<file path="config.mk">
export PLATFORM = asap7
export DESIGN_NAME = neuron_weighted_sum
export DESIGN_NICKNAME = d
export VERILOG_FILES = /design/src/rtl/neuron_weighted_sum.sv
export SDC_FILE = /design/constraint.sdc
export NUM_CORES = 2
export LEC_CHECK = 0
export ABC_AREA = 0
export BUFFER_PORTS_ARGS = -buffer_cell BUFx2_ASAP7_75t_R
export CAP_MARGIN = 0
export CORE_MARGIN = 1
export CORE_UTILIZATION = 45
export CORNER = WC
export CTS_CLUSTER_DIAMETER = 20
export DETAILED_ROUTE_END_ITERATION = 12
export HOLD_SLACK_MARGIN = 5.0
export PLACE_DENSITY = 0.73
export SETUP_SLACK_MARGIN = 2.0
export SYNTH_ARGS = -nofsm -noshare
export SYNTH_HDL_FRONTEND = slang
export SYNTH_SLANG_ARGS = --single-unit
</file>
<file path="constraint.sdc">
# times in ps, capacitances in fF
create_clock -name clk -period 2050 [get_ports clk]
set_input_delay 307.5 -clock clk [delete_from_list [all_inputs] [get_ports clk]]
set_output_delay 307.5 -clock clk [all_outputs]
set_load 3 [all_outputs]
</file>
<file path="src/rtl/neuron_weighted_sum.sv">
// ---------------------------------------------------------------------------
// neuron_weighted_sum
//   Computes one neuron's pre-activation value
//     sum = bias + SUM(x_i * w_i)
//   over N_INPUTS streamed (x, w) pairs. All external data is signed Q16.16.
//   Each product is formed at full 64-bit precision, shifted back to Q16.16
//   (arithmetic shift, i.e. floor), and accumulated at ACC_W bits. The bias
//   is added after the last pair, and the result is converted to 32 bits.
//
//   Build option:
//     NEURON_SAT_EN  defined   -> result saturates to the 32-bit signed range
//                    undefined -> result is acc[31:0] (two's-complement wrap)
//
// Ports
//   clk         in   1   system clock, rising edge
//   rst         in   1   asynchronous reset, active-high
//   start       in   1   one-cycle pulse: begin evaluation, latch bias
//   bias        in   32  signed Q16.16 bias, sampled when start is accepted
//   in_valid    in   1   x_in/w_in hold a valid pair
//   in_ready    out  1   block accepts a pair this cycle
//   x_in        in   32  signed Q16.16 input activation
//   w_in        in   32  signed Q16.16 weight
//   sum         out  32  signed Q16.16 result, held until next completion
//   end_signal  out  1   one-cycle pulse: sum is valid
//   busy        out  1   high from accepted start through the end_signal cycle
// ---------------------------------------------------------------------------
module neuron_weighted_sum #(
  parameter int N_INPUTS = 3,
  parameter int ACC_W    = 48
) (
  input  logic        clk,
  input  logic        rst,
  input  logic        start,
  input  logic [31:0] bias,
  input  logic        in_valid,
  output logic        in_ready,
  input  logic [31:0] x_in,
  input  logic [31:0] w_in,
  output logic [31:0] sum,
  output logic        end_signal,
  output logic        busy
);

  // Counter must hold values 0..N_INPUTS-1; one extra value keeps N_INPUTS=1 legal.
  localparam int CNT_W = $clog2(N_INPUTS + 1);
  localparam logic [CNT_W-1:0] LAST_IDX = CNT_W'(N_INPUTS - 1);

  // 32-bit signed range limits expressed at accumulator width.
  localparam logic signed [ACC_W-1:0] SAT_MAX = {{(ACC_W-31){1'b0}}, 31'h7FFF_FFFF};
  localparam logic signed [ACC_W-1:0] SAT_MIN = {{(ACC_W-31){1'b1}}, 31'h0000_0000};

  typedef enum logic [1:0] {
    IDLE  = 2'd0,
    ACCUM = 2'd1,
    BIAS  = 2'd2,
    DONE  = 2'd3
  } state_t;

  state_t                   state_reg, state_next;
  logic signed [ACC_W-1:0]  acc_reg, acc_next;
  logic [CNT_W-1:0]         count_reg, count_next;
  logic [31:0]              bias_reg, bias_next;
  logic [31:0]              sum_reg, sum_next;
  logic                     end_reg, end_next;

  logic signed [63:0]       prod;
  logic signed [63:0]       prod_shift;
  logic signed [ACC_W-1:0]  term;
  logic signed [ACC_W-1:0]  bias_ext;

  // Full-precision Q32.32 product, then back to Q16.16 with floor rounding.
  assign prod       = $signed({{32{x_in[31]}}, x_in}) * $signed({{32{w_in[31]}}, w_in});
  assign prod_shift = prod >>> 16;
  assign term       = ACC_W'(prod_shift);
  assign bias_ext   = {{(ACC_W-32){bias_reg[31]}}, bias_reg};

  function automatic logic [31:0] convert(input logic signed [ACC_W-1:0] a);
`ifdef NEURON_SAT_EN
    if (a > SAT_MAX) begin
      return 32'h7FFF_FFFF;
    end else if (a < SAT_MIN) begin
      return 32'h8000_0000;
    end else begin
      return 32'(a);
    end
`else
    return 32'(a);
`endif
  endfunction

  // State and datapath registers.
  always_ff @(posedge clk or posedge rst) begin
    if (rst) begin
      state_reg <= IDLE;
      acc_reg   <= '0;
      count_reg <= '0;
      bias_reg  <= '0;
      sum_reg   <= '0;
      end_reg   <= 1'b0;
    end else begin
      state_reg <= state_next;
      acc_reg   <= acc_next;
      count_reg <= count_next;
      bias_reg  <= bias_next;
      sum_reg   <= sum_next;
      end_reg   <= end_next;
    end
  end

  // Next-state and datapath logic.
  always_comb begin
    state_next = state_reg;
    acc_next   = acc_reg;
    count_next = count_reg;
    bias_next  = bias_reg;
    sum_next   = sum_reg;
    end_next   = 1'b0;

    unique case (state_reg)
      IDLE: begin
        if (start) begin
          acc_next   = '0;
          count_next = '0;
          bias_next  = bias;
          state_next = ACCUM;
        end
      end

      ACCUM: begin
        // in_ready is high throughout ACCUM, so in_valid alone decides acceptance.
        if (in_valid) begin
          acc_next   = acc_reg + term;
          count_next = CNT_W'(count_reg + 1'b1);
          if (count_reg == LAST_IDX) begin
            state_next = BIAS;
          end
        end
      end

      BIAS: begin
        // The result register and end pulse are loaded on the same edge that
        // enters DONE, so sum is already valid while end_signal is high.
        acc_next   = acc_reg + bias_ext;
        sum_next   = convert(acc_next);
        end_next   = 1'b1;
        state_next = DONE;
      end

      DONE: begin
        state_next = IDLE;
      end

      default: begin
        state_next = IDLE;
      end
    endcase
  end

  assign in_ready   = (state_reg == ACCUM);
  assign busy       = (state_reg != IDLE);
  assign end_signal = end_reg;
  assign sum        = sum_reg;

endmodule

</file>
# Word level (Yosys, flattened, before mapping)
# Index checks and enable logic that the tools add are counted.
# word_totals
ram_bits	0
latch_bits	0
memories	0
mem_bits_ro	0
out_inout_bits	35
reg_bits	117
# classes
shifts	0
n_mux	11
reduce_logical	8
n_mul	1
bitwise_logic	0
addsub	3
n_lt_le_gt_ge	0
div_mod_pow	0
n_eq_ne	7
# ops
cell	count
case mux 48 bit (3 select lines)	1
two-way mux 48 bit	2
multiplier 32 x 32 -> 64 bit	1
adder 48 x 32 -> 48 bit	1
adder 48 bit	1
two-way mux 2 bit	5
AND reduction 3 bit	3
case mux 2 bit (4 select lines)	1
equality test 2 bit (second input constant)	3
inequality test 2 bit (second input constant)	2
case mux 2 bit (2 select lines)	1
nonzero test 2 bit	2
nonzero test 3 bit	1
adder 2 x 1 -> 2 bit (second input constant)	1
equality test 2 x 1 -> 1 bit (second input constant)	1
zero test 2 bit	1
inequality test 2 x 1 -> 1 bit (second input constant)	1
AND reduction 2 bit	1
two-way mux 1 bit	1

# Longest topological paths before layout
# logic_depth
word_depth	4
mapped_depth	39
ltp_nobuf	36

# Worst setup path before layout
# OpenSTA, ideal clock, no wires.
# synth_timing
kind	input -> register
startpoint	in x_in[1]
endpoint	reg acc_reg[25]
path_buffers	6
arrival_ps	2091.1
required_ps	2012.2
stages	37
setup_slack_ps	-78.9
cell_sequence	BUFx6f > BUFx2 > BUFx2 > BUFx2 > AND2x2 > FAx1 > INVx1 > FAx1 > INVx1 > FAx1 > INVx1 > FAx1 > XOR2x2 > XOR2x2 > FAx1 > INVx1 > FAx1 > XNOR2x2 > AO21x1 > OA21x2 > MAJx2 > MAJx2 > AO221x1 > BUFx6f > AND3x1 > BUFx6f > AO211x2 > OA211x2 > XNOR2x1 > OR5x1 > OA211x2 > OA211x2 > OA31x2 > OA211x2 > XNOR2x1 > OA211x2 > AOI21x1
# synth_via
elab_chain_len	4
# synth_lines
element	line	text
start, declared	37	input logic [31:0] x_in,
multiplier 32 x 32 -> 64 bit	72	assign prod = $signed({{32{x_in[31]}}, x_in}) * $signed({{32{w_in[31]}}, w_in});
adder 48 bit	132	acc_next = acc_reg + term;
two-way mux 48 bit	131	if (in_valid) begin
case mux 48 bit (3 select lines)	119	unique case (state_reg)
end signal, assigned	102	acc_reg <= acc_next;
end, declared	60	logic signed [ACC_W-1:0] acc_reg, acc_next;
# Every way passes these cells. The select of a mux whose other input is x is not followed.
# A chain may end at the register's enable or synchronous reset.

# Worst setup path in the final report
# layout_timing
startpoint	in x_in[17]
endpoint	reg acc_reg[25]
# The elaborated chain is that of the path after synthesis.

==> results.json <==
{
  "final_nets": 6607,
  "ctsHtreeMaxLevel": 3,
  "final_min_period_over_clock_period_pct": 97.3,
  "detail_route.wl_per_cell_um": 1.96,
  "row_count": 129,
  "maximum_root_to_sink_buffer_count": 2,
  "placement.io_buffers": 134,
  "final_common_cell": "INVx1_ASAP7_75t_R",
  "worst_hold_slack_ps": 82.7,
  "hold_violations": 0,
  "cts_num_sinks": 101,
  "root_buffer": "BUFx8_ASAP7_75t_R",
  "path_common_cell": "FAx1_ASAP7_75t_R",
  "synthesized_area_um2": 551,
  "synth_top_flop_cell": "DFFASRHQNx1_ASAP7_75t_R",
  "routedLengthm2_mm": 4.06,
  "num_io_pins": 135,
  "synth_seq_cells": 101,
  "total_global_routing_track_utilization_pct": 10.8,
  "postSynthCellCount": 5151,
  "m4RoutedLength_mm": 1.74,
  "die_area_mm2": 0.00137,
  "setup.worst_path.class": "input pin to flip-flop",
  "post_cts_hold_buffer_count": 0,
  "drt_iter0_drc": 1122,
  "core_region_area_mm2": 0.00122,
  "grt_max_degree": 70,
  "drt_pass1_iterations": 4,
  "highest_layer": "M7",
  "detail_route.drc_violations": 0,
  "fmaxAchievable_ghz": 0.501,
  "hpwlAfterDp_mm": 10.7,
  "fin_util_pct": 49.6,
  "detail-route-antenna-nets": 0,
  "max-cap-violations": 0,
  "synth.distinct_cells": 42,
  "worst_ep_arrival_time_ps": 2039,
  "worst_pin_slew_ps": 242,
  "flow.area_growth_from_synthesis_pct": 9.53,
  "detail_route.vias_per_cell": 6.55,
  "globalRouteOverflowTotal": 0,
  "grt_first_pass_wirelength_mm": 19.3,
  "die-width_um": 37.0,
  "final-max-slew-violation-count": 0,
  "start_util_pct": 45.3,
  "cts_inserted_buffers": 9,
  "timing.slew.headroom_pct": 24.4,
  "clock_tree_from_tritoncts": "done",
  "insertedDiodeCount": 0,
  "cp_slowest_cell": "FAx1_ASAP7_75t_R",
  "wl_mm": 11.8,
  "crit_required_ps": 2094,
  "hp-class": "flip-flop to flip-flop",
  "finalWorstPathRequiredPeriod_ps": 1995,
  "critical_path.startpoint_type": "input pin",
  "drive_gt1_share_pct": 42.0,
  "die_height_um": 37.0,
  "globalplace.congestion": 0.626,
  "worst_clock_skew_ps": 5.25,
  "worstPathMaxFanout": 8,
  "number_of_global_route_vias_before_repair": 38400,
  "crit_path_max_incr_delay_ps": 98,
  "synthesis.yosys.warnings": 1,
  "synth-async-reset-ratio_pct": 100,
  "report.final.setup_viol": 0,
  "cts.clk_slew.worst_paths_ps": 27,
  "worstSkewPairLatency_ps": 81,
  "status": "finished, final reports clean",
  "worstSetupEndpointType": "flip-flop",
  "synth-seq-area-share_pct": 6.95,
  "m3WireLength_mm": 5.84,
  "layout.cells.most_common_list": "INVx1_ASAP7_75t_R, AND2x2_ASAP7_75t_R, FAx1_ASAP7_75t_R",
  "routed-via-count": 39500,
  "synth.avg_cell_area_um2": 0.107
}
## critical path: cells and delay by family
family	cells	cell delay [ps]
xor gates and xnor gates	2	101
buffers and inverters	10	343
AOI/OAI and AO/OA	8	361
adders and majority gates	12	763
and+or+nand+nor	4	157
## what timing repair did
action	CTS	global route
gates resized for setup	0	27
pin swaps	1	69
cloned	0	1
setup buffers	0	31
endpoints found under the setup margin	1	18
## synth_stat cells, types with 15 or more instances
library cell	instances	area share, %
OR2x2_ASAP7_75t_R	88	1.4
BUFx2_ASAP7_75t_R	258	3.4
XNOR2x2_ASAP7_75t_R	257	7.5
MAJx2_ASAP7_75t_R	111	2.6
XOR2x2_ASAP7_75t_R	119	3.5
AO221x1_ASAP7_75t_R	15	0.40
NOR2x1_ASAP7_75t_R	84	1.3
INVx1_ASAP7_75t_R	1554	12
DFFASRHQNx1_ASAP7_75t_R	101	6.9
AO21x1_ASAP7_75t_R	95	1.5
OAI21x1_ASAP7_75t_R	60	1.3
AO32x1_ASAP7_75t_R	17	0.36
AND2x2_ASAP7_75t_R	915	15
AND4x1_ASAP7_75t_R	22	0.41
OR3x1_ASAP7_75t_R	70	1.1
NAND2x1_ASAP7_75t_R	173	2.7
OA21x2_ASAP7_75t_R	96	1.8
OA211x2_ASAP7_75t_R	43	0.91
FAx1_ASAP7_75t_R	811	30
AND3x1_ASAP7_75t_R	103	1.6
AOI21x1_ASAP7_75t_R	41	0.87
## worst paths after layout
kind                        startpoint     endpoint  slack (ps)  depth (start not counted)
setup / recovery              x_in[17]  acc_reg[25]          55                         36
hold / removal                 sum[11]      sum[11]          83                          1
setup reg to reg           bias_reg[0]  acc_reg[30]         889                         22
hold reg to reg                sum[11]      sum[11]          83                          1
max in group asynchronous          rst  bias_reg[1]        1532                          3
min in group asynchronous          rst  bias_reg[6]         283                          2
## layout make-up
type                       count  area (um^2)
fill                        6075          613
inverter                    1556         68.2
tie                          101         4.42
clock buffer                  12         2.03
clock inverter                 4        0.365
timing repair buffer         702         55.8
sequential                   101         38.3
multi-input combinational   3225          425
tap                          323         9.42
## logic make-up (layout without fill, tap and decap cells)
kind of cell | count (synthesis) | count (layout) | synth area share (%)
buf+inv | 1824 | 2274 | 16.0
simple gates | 1481 | 1481 | 23.8
flops | 101 | 101 | 6.95
xor+xnor | 386 | 386 | 11.3
compound gates | 436 | 436 | 9.35
fa+ha+maj | 922 | 922 | 32.7
other cells | 1 | 101 | 0.00793
## metal layers
metal | vias to the layer above | global-route usage (%)
M7 | - | 0.0611
M2 | 22800 | 26.6
M4 | 121 | 2.94
M5 | 7 | 0.946
M3 | 2575 | 21.9
M6 | 2 | 0
M1 | 14000 | -
## metrics by stage
stage,std cells,setup slack [ps],instance area [um^2],setup TNS [ps]
floorplan,5251,-10.7,558,-10.7
finish,6024,54.6,604,0
global route,6024,-5.31,604,-12.0
detailed placement,5976,-89.5,598,-912
CTS,5992,3.02,601,0
global placement,5976,-63.6,598,-565
Power is left out: the tool's default activity adds up to more than one toggle a clock period on the data nets, which glitch-free logic cannot reach.
